This design was run with a modified .lib file in place of the original IHP SG13G2 PDK's. Gate delays, capacitances and power were changed (see the excerpt below), so these are not the results of the original IHP SG13G2. The PDK's .lef, .gds and wire RC files are unchanged.

File: src/rtl/medidor_pkg.sv
// Shared definitions for the ultrasonic distance meter: FSM encoding and
// distance constants used by the ranger and by the motor-control stage.
package medidor_pkg;

    localparam logic [2:0] ST_IDLE      = 3'd0;
    localparam logic [2:0] ST_TRIG      = 3'd1;
    localparam logic [2:0] ST_WAIT_RISE = 3'd2;
    localparam logic [2:0] ST_MEASURE   = 3'd3;
    localparam logic [2:0] ST_DONE      = 3'd4;

    localparam logic [8:0] DIST_MAX   = 9'd511;
    localparam logic [8:0] DIST_RESET = 9'd0;

    function automatic int unsigned max_u(input int unsigned a, input int unsigned b);
        return (a > b) ? a : b;
    endfunction

endpackage

File: src/rtl/sync_edge.sv
// 2-FF synchronizer with one-cycle rise/fall pulses, one lane per input bit.
// Shared by the echo input and the line-follower sensors.
module sync_edge #(
    parameter int W = 1
) (
    input  logic         clk,
    input  logic         rst,
    input  logic [W-1:0] din,
    output logic [W-1:0] rise,
    output logic [W-1:0] fall
);

    logic [W-1:0] meta;
    logic [W-1:0] sync;
    logic [W-1:0] prev;

    always_ff @(posedge clk or posedge rst) begin
        if (rst) begin
            meta <= '0;
            sync <= '0;
            prev <= '0;
        end else begin
            meta <= din;
            sync <= meta;
            prev <= sync;
        end
    end

    assign rise = sync & ~prev;
    assign fall = ~sync & prev;

endmodule

File: src/rtl/medidor_distancia.sv
// HC-SR04 driver: periodic trigger, echo width measured in whole centimetres,
// last result held between measurements for the motor-control stage.
module medidor_distancia
    import medidor_pkg::*;
#(
    parameter int unsigned TRIG_CYCLES    = 500,
    parameter int unsigned TICKS_PER_CM   = 2900,
    parameter int unsigned TIMEOUT_CYCLES = 1_500_000,
    parameter int unsigned PERIOD_CYCLES  = 3_000_000
) (
    input  logic       clk,
    input  logic       rst,
    input  logic       echo,
    output logic       trig,
    output logic [8:0] distancia,
    output logic       valid,
    output logic       timeout
);

    localparam int unsigned CNT_MAX = max_u(TIMEOUT_CYCLES, PERIOD_CYCLES);
    localparam int          CNT_W   = $clog2(CNT_MAX + 1);
    localparam int          PRE_W   = (TICKS_PER_CM > 1) ? $clog2(TICKS_PER_CM) : 1;

    localparam logic [CNT_W-1:0] PERIOD_LAST  = CNT_W'(PERIOD_CYCLES - 1);
    localparam logic [CNT_W-1:0] TRIG_LAST    = CNT_W'(TRIG_CYCLES - 1);
    localparam logic [CNT_W-1:0] TIMEOUT_LAST = CNT_W'(TIMEOUT_CYCLES - 1);
    localparam logic [PRE_W-1:0] PRE_LAST     = PRE_W'(TICKS_PER_CM - 1);

    // The cycle that sees the rising edge already counts as one echo tick,
    // so N echo cycles yield floor(N / TICKS_PER_CM).
    localparam logic [PRE_W-1:0] PRE_START = (TICKS_PER_CM > 1) ? PRE_W'(1) : '0;
    localparam logic [8:0]       CM_START  = (TICKS_PER_CM > 1) ? 9'd0 : 9'd1;

    logic             echo_rise;
    logic             echo_fall;
    logic [2:0]       state;
    logic [CNT_W-1:0] cnt;
    logic [PRE_W-1:0] presc;
    logic [8:0]       cm_acc;

    sync_edge #(.W(1)) u_echo_sync (
        .clk  (clk),
        .rst  (rst),
        .din  (echo),
        .rise (echo_rise),
        .fall (echo_fall)
    );

    // Results are loaded on the edge into DONE, so valid is high exactly
    // while the FSM sits in DONE and distancia is already stable with it.
    always_ff @(posedge clk or posedge rst) begin
        if (rst) begin
            state     <= ST_IDLE;
            cnt       <= '0;
            presc     <= '0;
            cm_acc    <= '0;
            trig      <= 1'b0;
            distancia <= DIST_RESET;
            valid     <= 1'b0;
            timeout   <= 1'b0;
        end else begin
            valid <= 1'b0;
            cnt   <= cnt + CNT_W'(1);
            case (state)
                ST_IDLE: begin
                    if (cnt == PERIOD_LAST) begin
                        state <= ST_TRIG;
                        cnt   <= '0;
                        trig  <= 1'b1;
                    end
                end
                ST_TRIG: begin
                    if (cnt == TRIG_LAST) begin
                        state <= ST_WAIT_RISE;
                        cnt   <= '0;
                        trig  <= 1'b0;
                    end
                end
                ST_WAIT_RISE: begin
                    if (echo_rise) begin
                        state  <= ST_MEASURE;
                        cnt    <= '0;
                        presc  <= PRE_START;
                        cm_acc <= CM_START;
                    end else if (cnt == TIMEOUT_LAST) begin
                        state     <= ST_DONE;
                        cnt       <= '0;
                        distancia <= DIST_MAX;
                        timeout   <= 1'b1;
                        valid     <= 1'b1;
                    end
                end
                ST_MEASURE: begin
                    if (echo_fall) begin
                        state     <= ST_DONE;
                        cnt       <= '0;
                        distancia <= cm_acc;
                        timeout   <= 1'b0;
                        valid     <= 1'b1;
                    end else if (cnt == TIMEOUT_LAST) begin
                        state     <= ST_DONE;
                        cnt       <= '0;
                        distancia <= DIST_MAX;
                        timeout   <= 1'b1;
                        valid     <= 1'b1;
                    end else if (presc == PRE_LAST) begin
                        presc <= '0;
                        if (cm_acc != DIST_MAX)
                            cm_acc <= cm_acc + 9'd1;
                    end else begin
                        presc <= presc + PRE_W'(1);
                    end
                end
                ST_DONE: begin
                    state <= ST_IDLE;
                    cnt   <= '0;
                end
                default: begin
                    state <= ST_IDLE;
                    cnt   <= '0;
                    trig  <= 1'b0;
                end
            endcase
        end
    end

endmodule
File: config.mk
export PLATFORM = ihp-sg13g2
export DESIGN_NAME = medidor_distancia
export DESIGN_NICKNAME = d
export VERILOG_FILES = /design/src/rtl/medidor_pkg.sv /design/src/rtl/sync_edge.sv /design/src/rtl/medidor_distancia.sv
export SDC_FILE = /design/constraint.sdc
export NUM_CORES = 1
export LEC_CHECK = 0
export CAP_MARGIN = 25
export CORE_MARGIN = 20
export CORE_UTILIZATION = 55
export DETAILED_ROUTE_END_ITERATION = 10
export DONT_BUFFER_PORTS = 1
export LIB_FILES = /design/modified/sg13g2_stdcell_typ_1p20V_25C.lib
export MAX_ROUTING_LAYER = Metal4
export PLACE_DENSITY = 0.74
export SLEW_MARGIN = 40
export SYNTH_ARGS = -nofsm -noshare
export SYNTH_HDL_FRONTEND = slang
export SYNTH_SLANG_ARGS = --single-unit
export TNS_END_PERCENT = 10
File: constraint.sdc
create_clock -name clk -period 6.6 [get_ports clk]
set_clock_uncertainty 0.05 [all_clocks]
set_input_delay 0.66 -clock clk [delete_from_list [all_inputs] [get_ports clk]]
set_output_delay 0.66 -clock clk [all_outputs]
set_load 0.02 [all_outputs]
File: ihp-sg13g2_excerpts/config.mk
# Some lines of ihp-sg13g2/config.mk
# A value set with ?= is a default, which the design's own settings replace.
export DONT_USE_CELLS += \
sg13g2_lgcp_1 \
sg13g2_sighold \
sg13g2_slgcp_1 \
sg13g2_dfrbp_2
export MIN_ROUTING_LAYER    ?= Metal2
export MAX_ROUTING_LAYER    ?= Metal5
File: ihp-sg13g2_excerpts/tech.lef
# Some lines of ihp-sg13g2/lef/sg13g2_tech.lef
LAYER Metal1
  TYPE ROUTING ;
  DIRECTION HORIZONTAL ;
  PITCH 0.42 ;
  WIDTH 0.16 ;
END Metal1
LAYER Metal2
  TYPE ROUTING ;
  DIRECTION VERTICAL ;
  PITCH 0.48 ;
  WIDTH 0.20 ;
END Metal2
LAYER Metal3
  TYPE ROUTING ;
  DIRECTION HORIZONTAL ;
  PITCH 0.42 ;
  WIDTH 0.20 ;
END Metal3
LAYER Metal4
  TYPE ROUTING ;
  DIRECTION VERTICAL ;
  PITCH 0.48 ;
  WIDTH 0.20 ;
END Metal4
LAYER Metal5
  TYPE ROUTING ;
  DIRECTION HORIZONTAL ;
  PITCH 0.42 ;
  WIDTH 0.20 ;
END Metal5
# Some lines of ihp-sg13g2/lef/sg13g2_stdcell.lef
SITE CoreSite
  CLASS CORE ;
  SIZE 0.48 BY 3.78 ;
END CoreSite
File: ihp-sg13g2_excerpts/setRC.tcl
# Some lines of ihp-sg13g2/setRC.tcl
# Resistance in kohm and capacitance in pF, per um of wire. Final timing uses extracted values instead.
set_layer_rc -layer Metal2 -resistance 2.53519E-03 -capacitance 1.69121E-04
set_layer_rc -layer Metal3 -resistance 1.54329E-03 -capacitance 1.82832E-04
set_layer_rc -layer Metal4 -resistance 6.31424E-04 -capacitance 1.66454E-04
set_layer_rc -layer Metal5 -resistance 6.84051E-04 -capacitance 8.57431E-05
set_wire_rc -signal -resistance 2.07259E-03 -capacitance 1.73072E-04
set_wire_rc -clock -resistance 2.48603E-03 -capacitance 1.44812E-04
File: ihp-sg13g2_excerpts/modified/cells.lib
/* Modified .lib (not the original IHP SG13G2 values) */
/* An excerpt, not the whole library; the values are the modified ones that the flow read. It holds,
   for a selection of cell families, the type with the most instances after synthesis of run 1. Some
   cells of the worst setup path after synthesis of run 1 are included. Delay tables are given for
   some arcs of that path, cut to the rows and columns near its slews and loads. The other tables
   are samples, cut to their first index points. Other cells, attributes and tables are omitted. */
/* /design/modified/sg13g2_stdcell_typ_1p20V_25C.lib (modified) */
library (sg13g2_stdcell_typ_1p20V_25C) {
  delay_model : table_lookup;
  capacitive_load_unit (1,pf);
  leakage_power_unit : "1pW";
  time_unit : "1ns";
  voltage_unit : "1V";
  input_threshold_pct_fall : 50;
  input_threshold_pct_rise : 50;
  nom_voltage : 1.2;
  output_threshold_pct_fall : 50;
  output_threshold_pct_rise : 50;
  slew_lower_threshold_pct_fall : 20;
  slew_lower_threshold_pct_rise : 20;
  slew_upper_threshold_pct_fall : 80;
  slew_upper_threshold_pct_rise : 80;
  power_lut_template (POWER_7x7ds1) {
    variable_1 : input_transition_time;
    variable_2 : total_output_net_capacitance;
  }
  lu_table_template (TIMING_DELAY_7x7ds1) {
    variable_1 : input_net_transition;
    variable_2 : total_output_net_capacitance;
  }
  power_lut_template (passive_POWER_7x1ds1) {
    variable_1 : input_transition_time;
  }
  cell (sg13g2_a21oi_1) {
    area : 9.072;
    cell_leakage_power : 85.8578;
    pin (Y) {
      direction : "output";
      function : "!((A1*A2)+B1)";
      timing () {
        related_pin : "A1";
        timing_sense : negative_unate;
        timing_type : combinational;
        cell_rise (TIMING_DELAY_7x7ds1) {
          index_1 ("0.0186, 0.0966");
          index_2 ("0.001, 0.0234, 0.039");
          values ( \
            "0.0675507, 0.257332, 0.38698", \
            "0.104613, 0.304073, 0.434331" \
          );
        }
      }
      internal_power () {
        related_pin : "B1";
        rise_power (POWER_7x7ds1) {
          index_1 ("0.0186, 0.0966, 0.174");
          index_2 ("0.001, 0.0234, 0.039");
          values ( \
            "0.00313079, 0.00375545, 0.00369782", \
            "0.0030478, 0.00340801, 0.00347507", \
            "0.00326279, 0.00330114, 0.00338421" \
          );
        }
      }
    }
    pin (A1) {
      direction : "input";
      capacitance : 0.00262211;
    }
    pin (A2) {
      direction : "input";
      capacitance : 0.00265306;
    }
    pin (B1) {
      direction : "input";
      capacitance : 0.00250411;
    }
  }
  cell (sg13g2_and2_1) {
    area : 9.072;
    cell_leakage_power : 81.1899;
    pin (X) {
      direction : "output";
      function : "(A*B)";
      timing () {
        related_pin : "A";
        timing_sense : positive_unate;
        timing_type : combinational;
        cell_rise (TIMING_DELAY_7x7ds1) {
          index_1 ("0.0186, 0.0966");
          index_2 ("0.001, 0.0234");
          values ( \
            "0.0590048, 0.120223", \
            "0.0876536, 0.149738" \
          );
        }
      }
    }
    pin (A) {
      direction : "input";
      capacitance : 0.0021866;
    }
    pin (B) {
      direction : "input";
      capacitance : 0.00218106;
    }
  }
  cell (sg13g2_buf_8) {
    area : 23.5872;
    cell_leakage_power : 588.787;
    pin (X) {
      direction : "output";
      function : "A";
      timing () {
        related_pin : "A";
        timing_sense : positive_unate;
        timing_type : combinational;
        cell_rise (TIMING_DELAY_7x7ds1) {
          index_1 ("0.0186, 0.0966");
          index_2 ("0.001, 0.1872");
          values ( \
            "0.0731902, 0.168611", \
            "0.122719, 0.21968" \
          );
        }
      }
    }
    pin (A) {
      direction : "input";
      capacitance : 0.00685262;
    }
  }
  cell (sg13g2_dfrbpq_1) {
    area : 48.9888;
    cell_leakage_power : 515.621;
    pin (Q) {
      direction : "output";
      function : "IQ";
      timing () {
        related_pin : "CLK";
        timing_sense : non_unate;
        timing_type : rising_edge;
        cell_rise (TIMING_DELAY_7x7ds1) {
          index_1 ("0.0186, 0.0966, 0.174");
          index_2 ("0.001, 0.0234, 0.039");
          values ( \
            "0.211021, 0.299101, 0.357577", \
            "0.261742, 0.350598, 0.409231", \
            "0.296395, 0.385088, 0.443706" \
          );
        }
      }
    }
    pin (CLK) {
      direction : "input";
      capacitance : 0.00310204;
      internal_power () {
        rise_power (passive_POWER_7x1ds1) {
          index_1 ("0.0186, 0.0966");
          values ( \
            "0.0174539, 0.0168436" \
          );
        }
      }
    }
    pin (D) {
      direction : "input";
      capacitance : 0.00158997;
    }
    pin (RESET_B) {
      direction : "input";
      capacitance : 0.00569706;
    }
    ff (IQ,IQN) {
      clear : "RESET_B'";
      clocked_on : "CLK";
      next_state : "D";
    }
  }
  cell (sg13g2_inv_1) {
    area : 5.4432;
    cell_leakage_power : 40.322;
    pin (Y) {
      direction : "output";
      function : "!(A)";
      timing () {
        related_pin : "A";
        timing_sense : negative_unate;
        timing_type : combinational;
        cell_rise (TIMING_DELAY_7x7ds1) {
          index_1 ("0.0186, 0.0966");
          index_2 ("0.001, 0.0234");
          values ( \
            "0.0267341, 0.110366", \
            "0.0517834, 0.165593" \
          );
        }
      }
    }
    pin (A) {
      direction : "input";
      capacitance : 0.00266673;
    }
  }
  cell (sg13g2_mux2_1) {
    area : 18.144;
    cell_leakage_power : 174.901;
    pin (X) {
      direction : "output";
      function : "(!S*A0)+(S*A1)";
      timing () {
        related_pin : "A0";
        timing_sense : positive_unate;
        timing_type : combinational;
        cell_rise (TIMING_DELAY_7x7ds1) {
          index_1 ("0.0186, 0.0966");
          index_2 ("0.001, 0.0234");
          values ( \
            "0.0964255, 0.182619", \
            "0.13977, 0.226369" \
          );
        }
      }
    }
    pin (A0) {
      direction : "input";
      capacitance : 0.00250249;
    }
    pin (A1) {
      direction : "input";
      capacitance : 0.00259615;
    }
    pin (S) {
      direction : "input";
      capacitance : 0.00454528;
    }
  }
  cell (sg13g2_nand3_1) {
    area : 9.072;
    pin (Y) {
      direction : "output";
      function : "!(A*B*C)";
      timing () {
        related_pin : "C";
        timing_sense : negative_unate;
        timing_type : combinational;
        cell_rise (TIMING_DELAY_7x7ds1) {
          index_1 ("0.0966, 0.174, 0.3294");
          index_2 ("0.001, 0.0234");
          values ( \
            "0.0870726, 0.196825", \
            "0.111784, 0.247029", \
            "0.144745, 0.326549" \
          );
        }
      }
    }
    pin (A) {
      direction : "input";
      capacitance : 0.00325414;
    }
    pin (B) {
      direction : "input";
      capacitance : 0.00340072;
    }
    pin (C) {
      direction : "input";
      capacitance : 0.00336646;
    }
  }
  cell (sg13g2_nand4_1) {
    area : 10.8864;
    cell_leakage_power : 81.4989;
    pin (Y) {
      direction : "output";
      function : "!(A*B*C*D)";
      timing () {
        related_pin : "D";
        timing_sense : negative_unate;
        timing_type : combinational;
        cell_fall (TIMING_DELAY_7x7ds1) {
          index_1 ("0.0186, 0.0966, 0.174, 0.3294");
          index_2 ("0.001, 0.0234");
          values ( \
            "0.116968, 0.367855", \
            "0.1534, 0.408879", \
            "0.178365, 0.441945", \
            "0.215011, 0.499161" \
          );
        }
      }
    }
    pin (A) {
      direction : "input";
      capacitance : 0.00324426;
    }
    pin (B) {
      direction : "input";
      capacitance : 0.00340168;
    }
    pin (C) {
      direction : "input";
      capacitance : 0.00342285;
    }
    pin (D) {
      direction : "input";
      capacitance : 0.00338925;
    }
  }
  cell (sg13g2_nor2_1) {
    area : 7.2576;
    cell_leakage_power : 60.5342;
    pin (Y) {
      direction : "output";
      function : "!(A+B)";
      internal_power () {
        related_pin : "B";
        rise_power (POWER_7x7ds1) {
          index_1 ("0.0186, 0.0966");
          index_2 ("0.001, 0.0234, 0.039");
          values ( \
            "0.00229732, 0.00272701, 0.00272959", \
            "0.00221153, 0.00246651, 0.00250304" \
          );
        }
      }
    }
    pin (A) {
      direction : "input";
      capacitance : 0.00325353;
    }
    pin (B) {
      direction : "input";
      capacitance : 0.00312339;
    }
  }
  cell (sg13g2_nor4_2) {
    area : 21.7728;
    pin (Y) {
      direction : "output";
      function : "!(A+B+C+D)";
      timing () {
        related_pin : "B";
        timing_sense : negative_unate;
        timing_type : combinational;
        cell_rise (TIMING_DELAY_7x7ds1) {
          index_1 ("0.0966, 0.174");
          index_2 ("0.001, 0.0468");
          values ( \
            "0.142314, 0.440541", \
            "0.160147, 0.463473" \
          );
        }
      }
    }
    pin (A) {
      direction : "input";
      capacitance : 0.006162;
    }
    pin (B) {
      direction : "input";
      capacitance : 0.00611736;
    }
    pin (C) {
      direction : "input";
      capacitance : 0.0060691;
    }
    pin (D) {
      direction : "input";
      capacitance : 0.00592135;
    }
  }
  cell (sg13g2_o21ai_1) {
    area : 9.072;
    cell_leakage_power : 111.443;
    pin (Y) {
      direction : "output";
      function : "!((A1+A2)*B1)";
      timing () {
        related_pin : "A1";
        timing_sense : negative_unate;
        timing_type : combinational;
        cell_rise (TIMING_DELAY_7x7ds1) {
          index_1 ("0.0186, 0.0966");
          index_2 ("0.001, 0.0234");
          values ( \
            "0.0581521, 0.194555", \
            "0.082953, 0.222748" \
          );
        }
      }
    }
    pin (A1) {
      direction : "input";
      capacitance : 0.00289953;
    }
    pin (A2) {
      direction : "input";
      capacitance : 0.00287292;
    }
    pin (B1) {
      direction : "input";
      capacitance : 0.00276028;
    }
  }
  cell (sg13g2_or4_1) {
    area : 14.5152;
    cell_leakage_power : 132.797;
    pin (X) {
      direction : "output";
      function : "(A+B+C+D)";
      timing () {
        related_pin : "D";
        timing_sense : positive_unate;
        timing_type : combinational;
        cell_rise (TIMING_DELAY_7x7ds1) {
          index_1 ("0.0966, 0.174, 0.3294");
          index_2 ("0.001, 0.0234");
          values ( \
            "0.108727, 0.186167", \
            "0.135619, 0.214685", \
            "0.173494, 0.256336" \
          );
        }
      }
    }
    pin (A) {
      direction : "input";
      capacitance : 0.00222555;
    }
    pin (B) {
      direction : "input";
      capacitance : 0.00214755;
    }
    pin (C) {
      direction : "input";
      capacitance : 0.00211938;
    }
    pin (D) {
      direction : "input";
      capacitance : 0.00204877;
    }
  }
  cell (sg13g2_xor2_1) {
    area : 14.5152;
    cell_leakage_power : 107.194;
    pin (X) {
      direction : "output";
      function : "(A^B)";
      timing () {
        related_pin : "A";
        timing_sense : non_unate;
        timing_type : combinational;
        cell_rise (TIMING_DELAY_7x7ds1) {
          index_1 ("0.0186, 0.0966, 0.174");
          index_2 ("0.001, 0.0234");
          values ( \
            "0.0845657, 0.27456", \
            "0.125769, 0.322224", \
            "0.150984, 0.362347" \
          );
        }
      }
    }
    pin (A) {
      direction : "input";
      capacitance : 0.00488348;
    }
    pin (B) {
      direction : "input";
      capacitance : 0.00436527;
    }
  }
}
# results with the modified .lib
# Cells and area after synthesis of run 1, for the excerpt's cell types
# lib_cell n total_area_um2
set synth_cells_by_type {}
lappend synth_cells_by_type {dfrbpq_1 61 2988.3}
lappend synth_cells_by_type {nor2_1 42 304.8}
lappend synth_cells_by_type {a21oi_1 30 272.2}
lappend synth_cells_by_type {inv_1 26 141.5}
lappend synth_cells_by_type {nand4_1 22 239.5}
lappend synth_cells_by_type {nand3_1 19 172.4}
lappend synth_cells_by_type {o21ai_1 15 136.1}
lappend synth_cells_by_type {xor2_1 13 188.7}
lappend synth_cells_by_type {and2_1 12 108.9}
lappend synth_cells_by_type {buf_8 5 117.9}
lappend synth_cells_by_type {or4_1 4 58.1}
lappend synth_cells_by_type {nor4_2 2 43.5}
lappend synth_cells_by_type {mux2_1 1 18.1}
lappend synth_cells_by_type {{types not in the excerpt (22)} 115 1228.2}
lappend synth_cells_by_type {{all cells} 367 6018.3}

# Worst setup path after synthesis of run 1, arc by arc
# No wires, ideal clock.
dict set report synth_path_start {
  kind {reg-to-reg}
  launch_clock_arrival_ns 0.0000
}
# lib_cell pins edges input_slew_ns load_cap_pF cell_delay_ns
set synth_path_arcs {}
lappend synth_path_arcs {dfrbpq_1 {CLK -> Q} {rise -> rise} 0.0000 0.0070 0.2223}
lappend synth_path_arcs {buf_8 {A -> X} {rise -> rise} 0.0541 0.0253 0.1083}
lappend synth_path_arcs {nand4_1 {D -> Y} {rise -> fall} 0.0363 0.0061 0.1830}
lappend synth_path_arcs {nor4_2 {B -> Y} {fall -> rise} 0.1580 0.0092 0.2109}
lappend synth_path_arcs {nand4_1 {D -> Y} {rise -> fall} 0.1579 0.0138 0.3223}
lappend synth_path_arcs {nand3_1 {C -> Y} {fall -> rise} 0.2808 0.0127 0.2216}
lappend synth_path_arcs {or4_1 {D -> X} {rise -> rise} 0.1689 0.0035 0.1428}
lappend synth_path_arcs {nand4_1 {D -> Y} {rise -> fall} 0.0371 0.0016 0.1324}
dict set report synth_path_end {
  t_arrival_ns 1.5436
  required_time_ns 6.3526
  slack_ns 4.8090
}

# results with the modified .lib
==> impl_summary.md, run 1 <==
Placed design
Summed over all nets, the half-perimeter wirelength after detailed placement is 7040 um. The total instance count after detailed placement is around 370. Timing analysis after detailed placement gives a worst setup slack of roughly 4.3 ns. The final estimated routing congestion in global placement is 0.602. Port buffering added 0 buffers.

Yosys
The post-synthesis average cell area is 16.4 sq um. By area, the combinational part of the netlist is dominated by simple AND/OR/NAND/NOR gates. Among all cell types in the netlist, the one instantiated most often is sg13g2_dfrbpq_1. The area share of and/or/nand/nor cells after synthesis is 28.3%.

In the synthesized netlist, the cells that appear most often are sg13g2_dfrbpq_1 (61), sg13g2_nor2_1 (42), sg13g2_a21oi_1 (30). The netlist uses 35 different library cells. Counting every instance in the synthesized netlist gives between 300 and 400. The top cell type's share of synthesized area is 49.7%. The compound-cell area share of the yosys netlist is 8.86%. In this run the cell area of the synthesized design comes to 0.00602 sq mm.

Summed over all instances, the cell type with the most area after synthesis is sg13g2_dfrbpq_1. Yosys attributes the largest share of cell area to sg13g2_dfrbpq_1 (50%), sg13g2_nor2_1 (5.1%), sg13g2_a21oi_1 (4.5%). The Yosys warning count is 1. The register bit count reported by yosys is 61. The post-synth net total is 370.

The register area share after synthesis is 49.7%. The xor/xnor cell area share of the yosys netlist is 6.03%. The commonest register cell after synthesis is sg13g2_dfrbpq_1. The multiplexer share of the synthesized area is 0.301%.

Power
Across the VDD grid, the largest voltage drop is 3.40 mV. In this run the power density over the cells is around 190 mW/mm^2. The leakage power figure is 293 nW.

Final layout
Once layout is complete, the utilization of the core stands at 61.7%. The net count of the finished layout is roughly 390. Relative to the synthesized area, the layout overhead comes to 4.88%. Once layout is complete, the cells apart from fillers number 385. Of the cells placed in the final design, the portion with a size suffix greater than 1 is 7.01%. The repair_antennas step left the layout with diodes totalling 0. The filler cells instantiated in the layout total 515.

Clock tree
Clock tree synthesis inserted a total of 17 buffers. The H-tree depth reported by CTS is 4. The number of clock sinks is between 60 and 70. In this run the clock root is driven by a sg13g2_buf_4. The post-cts repair resize count is 0. The total of hold buffers inserted after clock tree synthesis is 0. The clock transition at the registers of the reported paths is 0.04 ns.

For the worst-skew pair, the clock arrives at the later sink with an insertion delay of 0.41 ns. The clock tree from TritonCTS is done. Once the clock tree was built, the setup fixing pass inserted 0 buffers. No sink is reached through more buffers than the 2 on the longest clock path.

Setup path
The kind of end point of the critical path is a flip-flop. Traced cell by cell, the critical path runs through nand4_1 -> nor4_2 -> nand3_1 -> buf_1 -> a21oi_1 -> o21ai_1 -> buf_1 -> a21oi_1. The worst setup slack for register-to-register paths is ~4.2 ns.

The highest fanout seen on the critical path is 8. The maximum single-stage delay on the critical path is 0.37 ns. The worst setup path is launched from a flip-flop. The arrival time at the worst endpoint is 2.54 ns. The endpoint of the worst register-to-register path is distancia[5]. Measured in cells, the most critical reg-to-reg path has a length of 8. Data on the critical path is required at its endpoint by 6.78 ns. The critical register-to-register path startpoint is cnt[9]. The worst setup path is of the flip-flop to flip-flop kind.

The library cell contributing the largest single delay on the critical path is sg13g2_dfrbpq_1.

Worst hold path
In this run the most critical hold path is launched from u_echo_sync.meta. The path class of the tightest hold or removal check is flip-flop to flip-flop. The worst hold path terminates at u_echo_sync.sync. The cell depth of the worst min-delay path is 0.

GRT
The number of global-route vias before repair is 2578. The initial antenna violation count came to 0. The global-route congestion overflow total is 0. The all-layer global routing usage is 8.96%. The first global-routing pass estimated between 15000 and 20000 um of wire. Entering global routing, the biggest net connects 17 pins.

Timing
The count of final hold-check violations was 0. The count of pins over their slew limit is 0. The share of the clock period used by the worst path after layout is 35.9%.

The slack of the critical path is roughly 4.2 ns. The maximum achievable frequency is roughly 420 MHz. The slew of the pin with the lowest slew margin is 0.458 ns. The max-fanout violation count was 1. Headroom to the max-slew limit came out at 81.7%. The clock period could shrink to 2.37 ns. Setup repair after global routing left no endpoint under its margin. Setup violations remaining at the end of the flow were counted as 0. Summed over all failing endpoints, the final setup total negative slack is 0 ns.

Floorplan
The die height is 145 um. The standard-cell row count is 26. The initial cell density of the core is 58.8%. The die is 145 um wide. The standard cell core area is 0.0102 sq mm. The tap cell count is 0.

The die covers 0.0209 sq mm. For this design the top-level I/O count stands at 15.

Routing
Detailed routing inserted a total of 2583 vias. The number of routed nets with antenna violations is 0. The final layout contains routed wiring with a total length of 9490 um. Dividing the detail-routed via count by the number of cells gives 6.71.

The first routing iteration left around 200 violations. Before antenna repair, the detailed router went through 4 iterations. The routed length per placed instance is around 25 um. The post-route DRC violation count is 0.

Run status
The final reports fail on fanout limit. The run finished, with violations left.

Flow run
Across the run, the number of max-cap violations was 0.
logic make-up after synthesis:
| logic type | Yosys count |
|---|---|
| simple gates | 179 |
| mux | 1 |
| flops | 61 |
| xor+xnor | 25 |
| buf+inv | 46 |
| compound gates | 55 |
registers in the layout (all words and copies together), names as in the netlist:
register	count
u_echo_sync.prev	1
u_echo_sync.sync	1
timeout	1
distancia	9
cnt	22
cm_acc	9
presc	12
trig	1
valid	1
state	3
u_echo_sync.meta	1
critical path, delay by kind of cell, from the launching register on:
kind	cells	cell delay, ns
DFF	1	0.37
AOI/OAI and AO/OA	3	0.51
and+or+nand+nor	3	0.77
buffers and inverters	2	0.47
metal layers:
metal / global-route usage [%] / wire length, um / up-vias
Metal1: - / - / 1343
Metal4: 0 / 294 / 0
Metal3: 10.5 / 4390 / 53
Metal2: 15.8 / 4800 / 1187
Metal5: - / 0 / -
how the worst max path moves through the flow:
| stage | to | from | slack, ns | cells after the start |
|---|---|---|---|---|
| after CTS | distancia[5] | cnt[14] | 4.25 | 8 |
| after floorplan | cm_acc[0] | rst | 3.97 | 1 |
| final | distancia[5] | cnt[9] | 4.23 | 8 |
| after detailed placement | distancia[5] | cnt[14] | 4.27 | 8 |
| after global placement | distancia[8] | cnt[14] | 4.34 | 8 |
| after global routing | distancia[5] | cnt[14] | 4.05 | 8 |
cell usage in the layout (no fill, tap or decap), drive strengths merged, types with 13 or more instances in the layout:
cell    count
nand2b     13
nand3      19
nor2       43
a21oi      30
inv        26
buf        38
xor2       13
dfrbpq     61
o21ai      15
nand4      22
nand2      20
report_power, final:
| group | total [W] | switching, W | internal, W |
|---|---|---|---|
| combinational | 0.00000768 | 0.00000582 | 0.00000183 |
| clock | 0.000419 | 0.0000999 | 0.000319 |
| sequential | 0.000784 | 0.000000437 | 0.000784 |
layout make-up:
cell class,instances,area (sq um),share of cell area [%]
Inverter,26,142,2.24
Timing Repair Buffer,18,131,2.07
Sequential cell,61,2990,47.3
Multi-Input combinational cell,260,2620,41.4
Clock buffer,20,435,6.90
through the flow:
step / hold WS [ns] / power (W) / instance area (sq um)
after floorplan: 0.201 / 0.000801 / 6020
after global placement: 0.203 / 0.000802 / 5880
after detailed placement: 0.202 / 0.000802 / 5880
after CTS: 0.216 / 0.00121 / 6310
after global routing: 0.189 / 0.00123 / 6310
final: 0.216 / 0.00121 / 6310
(Power assumes the default switching activity.)
==> inputs of run 2 (changes only) <==
==> constraint.sdc (replaced) <==
create_clock -name clk -period 2.3 [get_ports clk]
set_clock_uncertainty 0.05 [all_clocks]
set_input_delay 0.23 -clock clk [delete_from_list [all_inputs] [get_ports clk]]
set_output_delay 0.23 -clock clk [all_outputs]
set_load 0.02 [all_outputs]
# results with the modified .lib
==> impl_summary.md, run 2 (synthesis gave the netlist of run 1 again) <==
Timing
The count of final hold-check violations is 0 (unchanged). The shortest clock period the worst path allows after layout was 2.18 ns (-0.189 ns). The worst slew margin relative to its limit is 84.5% (+2.8 points). The worst slack on hold paths is 0.0775 ns (-0.139 ns). The count of pins over their slew limit is 0 (unchanged). The slew of the pin with the lowest slew margin is 0.389 ns (-0.0694 ns). The number of setup violations in the final report is 0 (unchanged).

Setup repair after global routing left no endpoint under its margin. The maximum achievable frequency is 459 MHz (+8.7%). The share of the clock period used by the worst path after layout is 94.7% (+59 points). The max-fanout violation count is 1 (unchanged).

The total negative setup slack is 0 ns (unchanged).

Floorplan
The tap cell count is 0 (unchanged). The initial cell density of the core is 58.8% (unchanged). The die extent in x is 145 um (unchanged). The die height is 145 um (unchanged). The number of I/O pins was 15 (unchanged). The standard cell core area is 0.0102 sq mm (unchanged). The standard-cell row count is 26 (unchanged). The area of the die is 0.0209 sq mm (unchanged).

Placed design
The final estimated routing congestion in global placement is 0.608 (+1.1%). The count of buffers from port buffering came to 0 (unchanged). The HPWL after detailed placement is 7170 um (+1.8%).

Routing
The sum of Metal3 wire segment lengths after detailed routing is 4570 um (+4.1%). The vias per cell is 6.49 (-3.3%). The total vias in the final route is 2595 (+0.46%). The number of DRC violations after detailed-routing iteration 0 was 103 (-47%). The total routed wire length on the Metal2 layer came to 4860 um (+1.3%). The post-route DRC violation count is 0 (unchanged). The number of optimization iterations in the first detailed-route pass came to 4 (unchanged). The routed length per placed instance is 24.0 um (-2.8%). The number of routed nets with antenna violations is 0 (unchanged). The Metal4 wire length is 147 um (-50%). The routed wire length is 9580 um (+0.98%).

Setup path
The highest fanout seen on the critical path is 7 (-1). The worst setup slack for register-to-register paths is 0.12 ns (-4.11 ns). The required time at the endpoint of the critical path was 2.48 ns (-4.30 ns). By startpoint and endpoint, the worst setup path is classified as flip-flop to flip-flop.

The arrival time at the worst endpoint came to 2.35 ns (-0.19 ns). The nature of the critical path startpoint is a flip-flop. The kind of end point of the critical path is a flip-flop.

Final layout
The ratio of cells with drive above 1 in the final layout is 7.00% (-0.013 points). The layout net count is 402 (+3.9%). Leaving out fill and tap cells, the most frequent cell in the layout is sg13g2_dfrbpq_1. The register with the most flip-flops is cnt. The largest registers in the layout are cnt (22), presc (12). In the layout the commonest cells are sg13g2_dfrbpq_1 (61), sg13g2_nor2_1 (42), sg13g2_buf_1 (31).

The flip-flop count of the largest register, all copies and words added is 22 (unchanged). The final antenna diode count was 0 (unchanged). The relative area change from synthesis to final layout is 6.87%.

Run status
The run finished, with violations left. The final reports fail on fanout limit.

Clock tree
The post-cts repair resize count is 0 (unchanged). The insertion delay of the later-clocked pin in the worst-skew pair was 0.41 ns (about the same). The number of buffers on the longest clock path was 2 (unchanged). The H-tree depth reported by CTS is 4 (unchanged). The clock transition at the registers of the reported paths came to 0.04 ns (about the same). The number of clock sinks was 61 (unchanged). The total clock buffers created by CTS was 17 (unchanged).

The clock tree from TritonCTS is done. In this run the clock root is driven by a sg13g2_buf_4.

Power
The leakage power figure is 287 nW (-2.0%). The total power density per cell area is 541 mW/mm^2 (+180%). The worst supply voltage drop on vdd came to 5.18 mV (+52%).

GRT
The maximum number of pins on one net before global-route repair is 17 (unchanged). The initial antenna violation count is 0 (unchanged). The all-layer global routing usage came to 8.95% (-0.013 points).

The first-pass GRT wire length is 15500 um (about the same). The global-route congestion overflow total is 0 (unchanged). The number of global-route vias before repair is 2653 (+2.9%).

Worst hold path
The min-delay analysis places its worst path in the category primary input to asynchronous set/reset pin.

Flow run
The max-cap check violation count is 0 (unchanged).
[run 2: changes by cell type in the layout (fill, tap and decap cells not counted), sizes merged]
cell,before,now
buf,38,52
dlygate4sd3,0,1
[run 2: critical path, cell delays in order (launching register included)]
cell and delay, ns:
sg13g2_dfrbpq_1 0.34, sg13g2_nand4_1 0.28, sg13g2_nor4_2 0.27, sg13g2_nand3_1 0.23, sg13g2_buf_1 0.24, sg13g2_nor2_1 0.09, sg13g2_o21ai_1 0.12, sg13g2_buf_1 0.22
sg13g2_a21oi_1 0.16
[run 2: final timing paths]
| check | start | to | cells past startpoint |
|---|---|---|---|
| max reg2reg | cnt[15] | distancia[4] | 8 |
| max in group asynchronous | rst | distancia[8] | 3 |
| min reg2reg | u_echo_sync.meta | u_echo_sync.sync | 0 |
| min in group clk | u_echo_sync.meta | u_echo_sync.sync | 0 |
| max | cnt[15] | distancia[4] | 8 |
| min | rst | u_echo_sync.meta | 1 |
[run 2: metal layers]
metal	vias up	track usage, %	share of wire (%)
Metal1	1382	-	-
Metal2	1180	15.6	51
Metal3	33	10.7	48
Metal4	0	0	1.5
Metal5	-	-	0
[run 2: area by class of cell]
type                            count  area (sq um)
Fill cell                         504          3800
Sequential cell                    61          2990
Multi-Input combinational cell    260          2620
Clock buffer                       20           435
Timing Repair Buffer               33           250
Inverter                           26           142
[run 2: stage by stage]
| step | instances | power [W] | util (%) | setup slack, ns | cell area [sq um] |
|---|---|---|---|---|---|
| floorplan | 367 | 0.00230 | - | 0.105 | 6020 |
| global placement | 378 | 0.00230 | 58.3 | 0.248 | 5970 |
| detailed placement | 378 | 0.00230 | 58.3 | 0.115 | 5970 |
| CTS | 399 | 0.00349 | 62.7 | 0.101 | 6420 |
| global route | 400 | 0.00354 | 62.8 | 0.00609 | 6430 |
| finish | 400 | 0.00348 | 62.8 | 0.122 | 6430 |
[run 2: where the power goes]
| part | total [W] | switching [W] | internal, W |
|---|---|---|---|
| clock network | 0.00121 | 0.000290 | 0.000915 |
| registers | 0.00225 | 0.00000116 | 0.00225 |
| logic | 0.0000250 | 0.0000171 | 0.00000791 |
| total | 0.00348 | 0.000309 | 0.00317 |
[run 2: what timing repair did]
item                                   in CTS  in global routing
hold buffers                                1                  0
setup endpoints to repair                   0                  6
endpoints found under the hold margin       1                  0
setup buffers                               0                  1
